===== config.mk =====
export PLATFORM = ihp-sg13g2
export DESIGN_NAME = data_plane_tx_flat
export DESIGN_NICKNAME = d
export VERILOG_FILES = /design/src/rtl/photonic_pkg.sv /design/src/rtl/data_plane_tx_if.sv /design/src/rtl/data_plane_tx.sv /design/src/flat_wrapper.sv
export SDC_FILE = /design/constraint.sdc
export NUM_CORES = 1
export LEC_CHECK = 0
export ABC_AREA = 1
export BUFFER_PORTS_ARGS = -buffer_cell sg13g2_buf_2
export CAP_MARGIN = 30
export CORE_ASPECT_RATIO = 0.8
export CORE_MARGIN = 20
export CORE_UTILIZATION = 56
export CTS_CLUSTER_SIZE = 8
export DETAILED_ROUTE_END_ITERATION = 16
export MAX_ROUTING_LAYER = Metal4
export PLACE_DENSITY = 0.88
export REMOVE_ABC_BUFFERS = 1
export SETUP_SLACK_MARGIN = 0.1
export SKIP_LAST_GASP = 1
export SYNTH_ARGS = -nofsm -noshare
export SYNTH_HDL_FRONTEND = slang
export SYNTH_SLANG_ARGS = --single-unit

===== constraint.sdc =====
create_clock -name clk -period 5 [get_ports clk]
set_input_delay 1 -clock clk [delete_from_list [all_inputs] [get_ports clk]]
set_output_delay 1 -clock clk [all_outputs]
set_load 0.02 [all_outputs]

===== src/rtl/photonic_pkg.sv =====
// Shared definitions for the photonic data-plane blocks: TX FSM states and
// link-word field layout.
package photonic_pkg;

    typedef enum logic [2:0] {
        IDLE    = 3'd0,
        HEADER  = 3'd1,
        PAYLOAD = 3'd2,
        TRAILER = 3'd3,
        DONE    = 3'd4
    } tx_state_e;

    localparam int WORD_W  = 32;
    localparam int FIELD_W = 16;

    // Every link word is two 16-bit fields: tag/index high, value low.
    localparam int HDR_DEST_LSB = 16;
    localparam int HDR_CNT_LSB  = 0;
    localparam int PLD_IDX_LSB  = 16;
    localparam int PLD_DATA_LSB = 0;
    localparam int TRL_TAG_LSB  = 16;
    localparam int TRL_PAR_LSB  = 0;

    localparam logic [FIELD_W-1:0] TRAILER_TAG = 16'hFFFF;

endpackage


===== src/rtl/data_plane_tx_if.sv =====
// Control-plane request, GPP stack and link handshake bundle for data_plane_tx.
interface data_plane_tx_if #(parameter int ID_W = 16);
    logic                data_tx_flag;
    logic [ID_W-1:0]     dest_node_id;
    logic [ID_W-1:0]     stack_pointer;
    logic [ID_W-1:0]     top_of_stack;
    logic                stack_pop;
    logic [31:0]         data_tx_packet;
    logic                data_tx_valid;
    logic                data_tx_ready;
    logic                data_tx_complete_flag;
    logic                busy;
    logic                tx_error;

    modport master (
        input  data_tx_flag, dest_node_id, stack_pointer, top_of_stack, data_tx_ready,
        output stack_pop, data_tx_packet, data_tx_valid, data_tx_complete_flag, busy, tx_error
    );

    modport slave (
        output data_tx_flag, dest_node_id, stack_pointer, top_of_stack, data_tx_ready,
        input  stack_pop, data_tx_packet, data_tx_valid, data_tx_complete_flag, busy, tx_error
    );
endinterface


===== src/rtl/data_plane_tx.sv =====
// Packetises the GPP stack onto the data link: header, payload words, optional
// parity trailer (enabled by defining DATA_TX_PARITY_EN), then a complete pulse.
module data_plane_tx
    import photonic_pkg::*;
#(
    parameter int MAX_WORDS = 256,
    parameter int ID_W      = 16
) (
    input  logic             clk,
    input  logic             rst_n,
    input  logic [ID_W-1:0]  node_id,
    input  logic [ID_W-1:0]  max_node,
    data_plane_tx_if.master  tx
);

    localparam logic [ID_W-1:0] MAX_CNT = ID_W'(MAX_WORDS);

`ifdef DATA_TX_PARITY_EN
    localparam tx_state_e TAIL_STATE = TRAILER;
`else
    localparam tx_state_e TAIL_STATE = DONE;
`endif

    tx_state_e         state_q, state_d;
    logic [ID_W-1:0]   dest_q, count_q, idx_q;
    logic              tx_error_q;
    logic              start_ok, start_bad, pop, valid, complete, last_word, dest_bad;
    logic [WORD_W-1:0] pkt;
    logic [ID_W-1:0]   count_in;
`ifdef DATA_TX_PARITY_EN
    logic [ID_W-1:0]   parity_q;
`endif

    assign dest_bad  = (tx.dest_node_id == '0) || (tx.dest_node_id == node_id) ||
                       (tx.dest_node_id > max_node);
    assign count_in  = (tx.stack_pointer > MAX_CNT) ? MAX_CNT : tx.stack_pointer;
    assign last_word = (idx_q + ID_W'(1)) == count_q;

    always_ff @(posedge clk or negedge rst_n) begin
        if (!rst_n) state_q <= IDLE;
        else        state_q <= state_d;
    end

    // Packet word is built combinationally so the payload field tracks the
    // stack top the cycle after each pop, and stays put while the link stalls.
    always_comb begin
        state_d   = state_q;
        pkt       = '0;
        valid     = 1'b0;
        pop       = 1'b0;
        complete  = 1'b0;
        start_ok  = 1'b0;
        start_bad = 1'b0;
        case (state_q)
            IDLE: begin
                if (tx.data_tx_flag) begin
                    if (dest_bad) begin
                        start_bad = 1'b1;
                    end else begin
                        start_ok = 1'b1;
                        state_d  = HEADER;
                    end
                end
            end
            HEADER: begin
                valid = 1'b1;
                pkt[HDR_DEST_LSB +: FIELD_W] = FIELD_W'(dest_q);
                pkt[HDR_CNT_LSB  +: FIELD_W] = FIELD_W'(count_q);
                if (tx.data_tx_ready) state_d = (count_q == '0) ? TAIL_STATE : PAYLOAD;
            end
            PAYLOAD: begin
                valid = 1'b1;
                pkt[PLD_IDX_LSB  +: FIELD_W] = FIELD_W'(idx_q);
                pkt[PLD_DATA_LSB +: FIELD_W] = FIELD_W'(tx.top_of_stack);
                pop   = tx.data_tx_ready;
                if (tx.data_tx_ready && last_word) state_d = TAIL_STATE;
            end
            TRAILER: begin
`ifdef DATA_TX_PARITY_EN
                valid = 1'b1;
                pkt[TRL_TAG_LSB +: FIELD_W] = TRAILER_TAG;
                pkt[TRL_PAR_LSB +: FIELD_W] = FIELD_W'(parity_q);
                if (tx.data_tx_ready) state_d = DONE;
`else
                state_d = IDLE;
`endif
            end
            DONE: begin
                complete = 1'b1;
                state_d  = IDLE;
            end
            default: state_d = IDLE;
        endcase
    end

    always_ff @(posedge clk or negedge rst_n) begin
        if (!rst_n) begin
            dest_q     <= '0;
            count_q    <= '0;
            idx_q      <= '0;
            tx_error_q <= 1'b0;
`ifdef DATA_TX_PARITY_EN
            parity_q   <= '0;
`endif
        end else begin
            tx_error_q <= start_bad;
            if (start_ok) begin
                dest_q  <= tx.dest_node_id;
                count_q <= count_in;
                idx_q   <= '0;
`ifdef DATA_TX_PARITY_EN
                parity_q <= '0;
`endif
            end
            if (pop) begin
                idx_q <= idx_q + ID_W'(1);
`ifdef DATA_TX_PARITY_EN
                parity_q <= parity_q ^ tx.top_of_stack;
`endif
            end
        end
    end

    assign tx.data_tx_packet        = pkt;
    assign tx.data_tx_valid         = valid;
    assign tx.stack_pop             = pop;
    assign tx.data_tx_complete_flag = complete;
    assign tx.busy                  = (state_q != IDLE);
    assign tx.tx_error              = tx_error_q;

endmodule


===== src/flat_wrapper.sv =====
// flat-port wrapper written by rule: the top's interface ports become plain ports
module data_plane_tx_flat import photonic_pkg::*;
#(
    parameter int MAX_WORDS = 256,
    parameter int ID_W      = 16
)
  (clk, rst_n, node_id, max_node, tx_data_tx_flag, tx_dest_node_id, tx_stack_pointer, tx_top_of_stack, tx_data_tx_ready, tx_stack_pop, tx_data_tx_packet, tx_data_tx_valid, tx_data_tx_complete_flag, tx_busy, tx_tx_error);
  data_plane_tx_if #(.ID_W(ID_W)) tx_i ();
  input  logic clk;
  input  logic rst_n;
  input  logic [ID_W-1:0] node_id;
  input  logic [ID_W-1:0] max_node;
  input wire logic [$bits(tx_i.data_tx_flag)-1:0] tx_data_tx_flag;
  input wire logic [$bits(tx_i.dest_node_id)-1:0] tx_dest_node_id;
  input wire logic [$bits(tx_i.stack_pointer)-1:0] tx_stack_pointer;
  input wire logic [$bits(tx_i.top_of_stack)-1:0] tx_top_of_stack;
  input wire logic [$bits(tx_i.data_tx_ready)-1:0] tx_data_tx_ready;
  output wire logic [$bits(tx_i.stack_pop)-1:0] tx_stack_pop;
  output wire logic [$bits(tx_i.data_tx_packet)-1:0] tx_data_tx_packet;
  output wire logic [$bits(tx_i.data_tx_valid)-1:0] tx_data_tx_valid;
  output wire logic [$bits(tx_i.data_tx_complete_flag)-1:0] tx_data_tx_complete_flag;
  output wire logic [$bits(tx_i.busy)-1:0] tx_busy;
  output wire logic [$bits(tx_i.tx_error)-1:0] tx_tx_error;
  assign tx_i.data_tx_flag = tx_data_tx_flag;
  assign tx_i.dest_node_id = tx_dest_node_id;
  assign tx_i.stack_pointer = tx_stack_pointer;
  assign tx_i.top_of_stack = tx_top_of_stack;
  assign tx_i.data_tx_ready = tx_data_tx_ready;
  assign tx_stack_pop = tx_i.stack_pop;
  assign tx_data_tx_packet = tx_i.data_tx_packet;
  assign tx_data_tx_valid = tx_i.data_tx_valid;
  assign tx_data_tx_complete_flag = tx_i.data_tx_complete_flag;
  assign tx_busy = tx_i.busy;
  assign tx_tx_error = tx_i.tx_error;
  data_plane_tx #(.MAX_WORDS(MAX_WORDS), .ID_W(ID_W)) u_core (.clk(clk), .rst_n(rst_n), .node_id(node_id), .max_node(max_node), .tx(tx_i));
endmodule

==> flow_summary_export.csv, run 1 <==
group,metric,value,unit
sta,rsz0062_at_grt,"false",
clock_tree,clock_latency,0.23,ns
final_layout,num_antenna_cells,0,
global_route,grt_pass1_wl,21800,um
pwr,ir_drop,2.08,mV
clock_tree,htreeDepth,3,
synthesis,ys_ff_latch,45,
routing,wl_metal3,6730,um
clock_tree,cts_tree,"built",
critical_path,slowest_stage,"nand4_1",
sta,drv_slew,0,
clock_tree,cts_root_buffer,"buf_4",
routing,vias_per_cell,5.86,
critical_path,worstPathArrival,2.93,ns
place,io_buffer_count,120,
final_layout,multiInputGateArea,0.00297,mm2
routing,ant_nets,0,
clock_tree,ctsHoldBuffers,0,
synthesis,ys_types,24,
place,gp_congestion,0.771,
sta,fin_crit_sh,56.3,%
clock_tree,postCtsSetupRepairBufs,0,
die,core-area,0.00972,mm2
die,pin_count,121,
sta,tightest_slew,0.444,ns
global_route,grt_pass1_vias,3452,
die,die_w,152,um
routing,dr_wl_metal4,721,um
critical_path,critPathMaxStageDelay,0.35,ns
global_route,antenna_found_initial,0,
synthesis,syn_area,0.00566,mm2
final_layout,n_fill_cell,471,
sta,setup-tns-final,0,ns
die,initial_core_util,58.2,%
sta,hold_ws,0.296,ns
final_layout,drive_above_1_share,22.9,%
sta,finalClockSkew,0.00497,ns
critical_path,worstSetupPathType,"in -> reg",
status,status,"completed",
synthesis,avgSynthCellArea,12.6,um2
sta,fin_crit,2.81,ns
run,drv_cap,0,
min_path,hold_path.class,"reg -> reg",
clock_tree,cts_made_buffers,9,
min_path,holdPathStages,2,
synthesis,ys_seq_area_share,38.9,%
sta,final_hold_viol_count,0,
synthesis,synth-warning-count,1,
routing,drc,0,
routing,dr.pass1.iters,5,
sta,fmax,355,MHz
die,row_count,23,
clock_tree,cts_resized,0,
critical_path,ff2ff_path_depth,12,
critical_path,critical_path_required,5.12,ns
routing,wl,14300,um
final_layout,finish.utilization,71.3,%
critical_path,cp-end-kind,"register",
critical_path,cp_max_fo,7,
pwr,finalPower,0.00116,W
global_route,grt_use_total,13.3,%
sta,fanout_violations,0,
clock_tree,max-clock-path-buffers,2,
clock_tree,clock_sinks,45,
critical_path,path_cells,"buf_2 -> inv_1 -> nor2_1 -> nor4_1 -> nand2_1 -> nor3_1 -> nand4_1 -> nand2_1 -> nand4_1 -> nand2b_1 -> buf_1 -> buf_1 -> o21ai_1",
routing,vias,3451,
final_layout,fin_nets,672,
routing,wl_metal2,6840,um
global_route,gr-total-overflow,0,
sta,setup_violations,0,
global_route,grt_start_max_net_pins,9,
pwr,p_per_area,167,mW/mm2
routing,drt_iter0_drc,212,
die,die_y,130,um
clock_tree,clkTransAtPathRegs,0.04,ns
place,dp_hpwl,12000,um
die,taps,0,
final_layout,area_growth,22.4,%
critical_path,crit_path_start_kind,"primary input",
sta,relSlewSlack,82.3,%
routing,post_drt_wl_per_cell,24.3,um
pwr,leakage,216,nW
final_layout,regArea,0.00220,mm2
synthesis,syn-instance-count,449,
die,die_area,0.0198,mm2
==> layout by cell type, fill, tap and decap left out <==
cell type and count:
xor2_1 15, o21ai_1 71, buf_2 120, nor3_1 13, dfrbpq_1 45, nand2_1 107
nor4_1 12, nand3_1 19, xnor2_1 13, mux2_1 3, nand4_1 8, a22oi_1 4
nor2b_1 16, nand3b_1 1, a21oi_1 10, nand2b_1 4, nor3_2 4, inv_2 1
buf_4 9, buf_1 24, inv_1 65, and2_1 1, nor2_1 23, nand2_2 1
==> final timing paths <==
| path | start | end | slack [ns] |
|---|---|---|---|
| min in group asynchronous | rst_n | u_core.dest_q[7] | 1.18 |
| max in group asynchronous | rst_n | u_core.dest_q[15] | 3.58 |
| max reg2reg | u_core.idx_q[0] | u_core.state_q[2] | 3.09 |
| max | tx_dest_node_id[15] | u_core.idx_q[8] | 2.19 |
| min | u_core.dest_q[14] | u_core.dest_q[14] | 0.30 |
| min reg2reg | u_core.dest_q[14] | u_core.dest_q[14] | 0.30 |
==> Yosys cell counts (all sizes together) <==
cell type | n | share of area (%)
nand4 | 8 | 1.5
nand2b | 4 | 0.64
o21ai | 71 | 11
buf | 16 | 2.5
nor2b | 16 | 2.6
nor2 | 23 | 2.9
and2 | 1 | 0.16
xor2 | 15 | 3.8
inv | 63 | 6.1
xnor2 | 13 | 3.3
nand2 | 108 | 14
nand3b | 1 | 0.22
nand3 | 19 | 3.0
nor4 | 12 | 2.3
dfrbpq | 45 | 39
a21oi | 10 | 1.6
nor3 | 17 | 3.2
a22oi | 4 | 0.77
mux2 | 3 | 0.96
==> cell type report <==
cell class | instances | area share, %
inverter | 63 | 4.98
timing repair buffer | 144 | 18.2
sequential | 45 | 31.8
clock inverter | 3 | 0.236
clock buffer | 9 | 1.89
multi-input combinational | 325 | 42.9
==> sequential cells by signal (all words and copies together), names as in the netlist <==
signal and count:
u_core.count_q 9, u_core.idx_q 16, u_core.state_q 3, u_core.tx.tx_error 1, u_core.dest_q 16
==> through the flow <==
stage | cell area [um2] | setup slack [ns] | instances
after floorplan | 5520 | 1.11 | 433
after global placement | 6780 | 2.10 | 577
after detailed placement | 6780 | 1.93 | 577
after CTS | 6930 | 2.19 | 589
after global routing | 6930 | 1.99 | 589
final | 6930 | 2.19 | 589
==> report_power, final <==
| part | total, W | switching [W] | internal, W |
|---|---|---|---|
| logic | 0.000375 | 0.000236 | 0.000139 |
| registers | 0.000637 | 0.0000362 | 0.000600 |
| clock network | 0.000148 | 0.0000800 | 0.0000679 |
| total | 0.00116 | 0.000352 | 0.000807 |
==> logic make-up (layout without fill, tap and decap cells) <==
logic type | count (synthesis) | count (layout) | synth area share, %
buffers and inverters | 79 | 219 | 8.59
xor gates and xnor gates | 28 | 28 | 7.18
muxes | 3 | 3 | 0.962
AOI/OAI and AO/OA | 85 | 85 | 13.7
DFF | 45 | 45 | 38.9
and+or+nand+nor | 209 | 209 | 30.6
==> layer usage <==
metal	up-vias	global-route usage, %	part of all wire, %
Metal1	1770	-	-
Metal2	1533	22.8	48
Metal3	148	15.8	47
Metal4	0	0.619	5.0
Metal5	-	-	0
==> critical path, delay by kind of cell <==
kind	cells	cell delay [ns]
AOI/OAI and AO/OA	1	0.08
buffers and inverters	4	0.51
and+or+nand+nor	8	1.34
(Power assumes the default switching activity.)
==> inputs of run 2 (changes only) <==
--- a/config.mk
+++ b/config.mk
@@ -10,11 +10,11 @@
 export CAP_MARGIN = 30
 export CORE_ASPECT_RATIO = 0.8
 export CORE_MARGIN = 20
-export CORE_UTILIZATION = 56
+export CORE_UTILIZATION = 52
 export CTS_CLUSTER_SIZE = 8
 export DETAILED_ROUTE_END_ITERATION = 16
 export MAX_ROUTING_LAYER = Metal4
-export PLACE_DENSITY = 0.88
+export PLACE_DENSITY = 0.82
 export REMOVE_ABC_BUFFERS = 1
 export SETUP_SLACK_MARGIN = 0.1
 export SKIP_LAST_GASP = 1
==> constraint.sdc (replaced) <==
create_clock -name clk -period 2.7 [get_ports clk]
set_input_delay 0.54 -clock clk [delete_from_list [all_inputs] [get_ports clk]]
set_output_delay 0.54 -clock clk [all_outputs]
set_load 0.02 [all_outputs]
==> flow_summary_export.csv, run 2 (synthesis results as in run 1) <==
group,metric,value,unit
place,dp_hpwl,12300,um
die,die_w,157,um
clock_tree,max-clock-path-buffers,2,
place,io_buffer_count,120,
critical_path,ff2ff_path_depth,11,
clock_tree,clkTransAtPathRegs,0.05,ns
clock_tree,cts_root_buffer,"buf_4",
die,taps,0,
global_route,antenna_found_initial,0,
global_route,grt_use_total,13.0,%
run,drv_cap,0,
sta,fin_ws,0.490,ns
critical_path,crit_buf_inv,4,
critical_path,slowest_stage,"nand4_1",
clock_tree,clock_sinks,45,
die,initial_core_util,56.1,%
final_layout,reg.largest.list,"u_core.dest_q (16), u_core.idx_q (16), u_core.count_q (9)",
global_route,grt_pass1_wl,22100,um
global_route,gr-total-overflow,0,
final_layout,final_common_cell,"buf_2",
die,die_y,133,um
final_layout,mostFrequentLayoutCells,"120 x buf_2, 107 x nand2_1, 71 x o21ai_1",
pwr,ir_drop,8.45,mV
sta,finalClockSkew,0.00468,ns
critical_path,crit_cells,12,
final_layout,num_antenna_cells,0,
final_layout,regArea,0.00220,mm2
final_layout,fin_nets,672,
die,die_area,0.0209,mm2
critical_path,path_cells,"buf_2 -> inv_1 -> nor2_1 -> nor4_1 -> nand2_1 -> nor3_1 -> nand4_1 -> nand2_1 -> nand4_1 -> buf_1 -> buf_1 -> o21ai_1",
sta,tightest_slew,0.424,ns
sta,fin_crit_sh,81.9,%
routing,post_drt_wl_per_cell,24.5,um
sta,fmax,452,MHz
die,core-area,0.0101,mm2
critical_path,cp-end-kind,"register",
pwr,leakage,234,nW
final_layout,multiInputGateArea,0.00297,mm2
sta,fin_crit,2.21,ns
global_route,grt_start_max_net_pins,9,
critical_path,critPathMaxStageDelay,0.37,ns
sta,setup-tns-final,0,ns
final_layout,n_fill_cell,525,
final_layout,area_growth,22.4,%
place,placed_area,0.00678,mm2
clock_tree,cts_tree,"built",
routing,vias,3449,
min_path,hold_path.class,"reg -> reg",
global_route,grt_pass1_vias,3478,
critical_path,crit_path_start_kind,"primary input",
sta,final_hold_viol_count,0,
min_path,holdPathStages,2,
sta,rsz0062_at_grt,"false",
routing,wl,14400,um
routing,ant_nets,0,
routing,drc,0,
critical_path,worstSetupPathType,"in -> reg",
sta,relSlewSlack,83.1,%
routing,vias_per_cell,5.86,
pwr,finalPower,0.00216,W
clock_tree,postCtsSetupRepairBufs,0,
routing,dr.pass1.iters,4,
critical_path,cp_top_family,"simple AND/OR/NAND/NOR gates",
sta,fanout_violations,0,
routing,drt_iter0_drc,204,
clock_tree,ctsHoldBuffers,0,
final_layout,design_area,0.00693,mm2
clock_tree,cts_made_buffers,9,
sta,setup_violations,0,
clock_tree,cts_resized,0,
die,pin_count,121,
place,gp_congestion,0.748,
clock_tree,clock_latency,0.23,ns
pwr,p_per_area,312,mW/mm2
critical_path,critical_path_required,2.80,ns
critical_path,cp_max_fo,8,
clock_tree,htreeDepth,3,
place,dp_slack,0.272,ns
final_layout,drive_above_1_share,22.9,%
status,status,"completed",
sta,drv_slew,0,
critical_path,worstPathArrival,2.31,ns
die,row_count,23,
run 2: cell counts in the layout (fill, tap and decap cells not counted):
Identical to the previous run, type by type.
run 2: worst paths after layout:
path / startpoint / end / slack [ns]
max in group asynchronous: rst_n / u_core.idx_q[7] / 1.68
worst min register to register: u_core.dest_q[12] / u_core.dest_q[12] / 0.30
worst max-delay path: tx_dest_node_id[15] / u_core.dest_q[13] / 0.49
min in group asynchronous: rst_n / u_core.idx_q[0] / 0.50
worst max register to register: u_core.idx_q[0] / u_core.state_q[1] / 0.76
worst min-delay path: u_core.dest_q[12] / u_core.dest_q[12] / 0.30
run 2: power by group:
part           internal, W  switching (W)  total (W)
logic             0.000258       0.000447   0.000705
clock network     0.000126       0.000146   0.000272
registers          0.00111      0.0000690    0.00118
run 2: cell type report:
class                      instances  area share (%)
timing repair buffer             144            18.2
multi-input combinational        325            42.9
clock inverter                     3           0.236
clock buffer                       9            1.89
sequential                        45            31.8
inverter                          63            4.98
run 2: tightest hold or removal path, stage by stage (launching register included):
cell and delay, ns:
dfrbpq_1 0.19, nand2_1 0.04, o21ai_1 0.04
run 2: layer usage:
metal	global-route usage [%]	vias to the layer above	routed length (um)	part of all wire (%)
Metal5	-	-	0	0
Metal4	0.241	0	509	3.5
Metal3	15.9	109	6620	46
Metal2	21.9	1563	7300	51
Metal1	-	1777	-	-
run 2: per-stage QoR:
| stage | instances | util [%] | hold slack (ns) |
|---|---|---|---|
| after floorplan | 433 | - | 0.267 |
| after global placement | 577 | 67.2 | 0.278 |
| after detailed placement | 577 | 67.2 | 0.283 |
| after CTS | 589 | 68.6 | 0.296 |
| after global routing | 589 | 68.6 | 0.307 |
| final | 589 | 68.6 | 0.296 |
==> inputs of run 3 (changes only) <==
==> constraint.sdc (replaced) <==
create_clock -name clk -period 2.2 [get_ports clk]
set_input_delay 0.44 -clock clk [delete_from_list [all_inputs] [get_ports clk]]
set_output_delay 0.44 -clock clk [all_outputs]
set_load 0.02 [all_outputs]
==> flow_summary_export.csv, run 3 (synthesis results as in run 1) <==
group,metric,value,unit
clock_tree,clkTransAtPathRegs,0.05,ns
critical_path,crit_path_start_kind,"primary input",
final_layout,finish.utilization,69.1,%
global_route,grt_pass1_wl,22400,um
routing,vias_per_cell,5.73,
status,status,"completed",
global_route,grt_pass1_vias,3503,
critical_path,reg2reg_from,"u_core.idx_q[0]",
global_route,gr-total-overflow,0,
clock_tree,htreeDepth,3,
place,io_buffer_count,120,
final_layout,area_growth,23.3,%
clock_tree,postCtsSetupRepairBufs,0,
critical_path,worstPathArrival,1.99,ns
place,gp_congestion,0.744,
routing,vias,3394,
routing,wl,14500,um
pwr,ir_drop,6.83,mV
sta,rsz0062_at_grt,"false",
run,drv_cap,0,
sta,setup_violations,0,
final_layout,final_cells,592,
final_layout,drive_above_1_share,23.6,%
die,initial_core_util,56.1,%
clock_tree,clock_sinks,45,
final_layout,final_common_cell,"buf_2",
die,row_count,23,
critical_path,cp_max_fo,8,
routing,drc,0,
clock_tree,ctsHoldBuffers,0,
die,die_y,133,um
critical_path,startpoint,"tx_dest_node_id[15]",
final_layout,fin_nets,675,
sta,final_hold_viol_count,0,
sta,fanout_violations,0,
routing,wl_metal2,7410,um
place,dpl.cell_count,580,
critical_path,ff2ff_path_depth,12,
final_layout,num_antenna_cells,0,
critical_path,path_cells,"buf_2 -> inv_1 -> nor2_1 -> nor4_1 -> nand2_1 -> nor3_1 -> nand4_1 -> nand2_1 -> nand4_1 -> buf_2 -> buf_4 -> buf_1 -> o21ai_1",
final_layout,design_area,0.00698,mm2
routing,post_drt_wl_per_cell,24.5,um
die,die_w,157,um
final_layout,reg.largest.list,"u_core.dest_q (16), u_core.idx_q (16), u_core.count_q (9)",
final_layout,mostFrequentLayoutCells,"121 x buf_2, 107 x nand2_1, 71 x o21ai_1",
critical_path,crit_end,"u_core.dest_q[3]",
sta,fin_crit,1.90,ns
routing,ant_nets,0,
critical_path,cp-end-kind,"register",
sta,tightest_slew,0.326,ns
clock_tree,cts_root_buffer,"buf_4",
die,core-area,0.0101,mm2
die,taps,0,
critical_path,critPathMaxStageDelay,0.21,ns
pwr,p_per_area,382,mW/mm2
die,die_area,0.0209,mm2
place,placed_area,0.00683,mm2
clock_tree,max-clock-path-buffers,2,
min_path,hold_path.class,"reg -> reg",
critical_path,slowest_stage,"nor4_1",
routing,drt_iter0_drc,209,
sta,fmax,526,MHz
sta,fin_crit_sh,86.4,%
global_route,grt_start_max_net_pins,9,
critical_path,critical_path_required,2.29,ns
critical_path,r2r-end,"u_core.state_q[2]",
global_route,grt_use_total,13.2,%
clock_tree,clock_latency,0.22,ns
critical_path,r2r_slack,0.34,ns
routing,dr_wl_metal4,315,um
sta,finalClockSkew,0.00459,ns
place,dp_hpwl,12300,um
die,pin_count,121,
sta,drv_slew,0,
routing,wl_metal3,6790,um
global_route,antenna_found_initial,0,
critical_path,worstSetupPathType,"in -> reg",
pwr,leakage,234,nW
routing,dr.pass1.iters,4,
clock_tree,cts_tree,"built",
final_layout,n_fill_cell,521,
clock_tree,cts_made_buffers,9,
sta,relSlewSlack,87.0,%
run 3: cell types whose count changed in the layout (fill, tap and decap cells not counted):
| cell | delta |
|---|---|
| nor3_2 | +1 |
| buf_2 | +1 |
| nor3_1 | -1 |
| buf_4 | +3 |
| buf_1 | -1 |
run 3: area by class of cell:
type	count	area [um2]	share of cell area (%)
Multi-Input combinational cell	325	2980	42.6
Sequential cell	45	2200	31.6
Timing Repair Buffer	147	1310	18.7
Inverter	63	345	4.94
Clock buffer	9	131	1.87
Clock inverter	3	16.3	0.234
run 3: worst min path at each step:
stage	cells after the start	end	slack (ns)	start
after floorplan	2	u_core.count_q[2]	0.27	u_core.count_q[2]
after global placement	2	u_core.dest_q[7]	0.28	u_core.dest_q[7]
after CTS	2	u_core.dest_q[13]	0.30	u_core.dest_q[13]
after detailed placement	2	u_core.dest_q[4]	0.28	u_core.dest_q[4]
final	2	u_core.count_q[2]	0.30	u_core.count_q[2]
after global routing	2	u_core.count_q[2]	0.31	u_core.count_q[2]
run 3: per-layer routing:
| metal | global-route usage (%) | share of wire [%] | vias to the layer above |
|---|---|---|---|
| Metal1 | - | - | 1767 |
| Metal2 | 22.3 | 51 | 1557 |
| Metal3 | 16.2 | 47 | 70 |
| Metal4 | 0.110 | 2.2 | 0 |
| Metal5 | - | 0 | - |
run 3: timing repair:
action,CTS,global route
gates resized for setup,0,1
hold endpoints to repair,0,0
setup endpoints to repair,0,1
run 3: metrics by stage:
step           hold WS [ns]  setup slack [ns]  setup TNS (ns)  power, W
3_5_place_dp          0.283             0.117               0   0.00234
5_1_grt               0.311             0.130               0   0.00280
3_3_place_gp          0.282             0.243               0   0.00231
6_report              0.298             0.299               0   0.00267
2_1_floorplan         0.267             -1.13          -32.87   0.00194
4_1_cts               0.296             0.298               0   0.00267
run 3: worst max-delay path: cells and delay by family:
kind	cells	cell delay [ns]
AO/OA/AOI/OAI	1	0.12
AND/OR/NAND/NOR	7	0.91
buffers and inverters	5	0.51
run 3: power breakdown:
group          internal [W]  switching [W]
Clock              0.000155       0.000180
Sequential          0.00136      0.0000892
Combinational      0.000331       0.000548
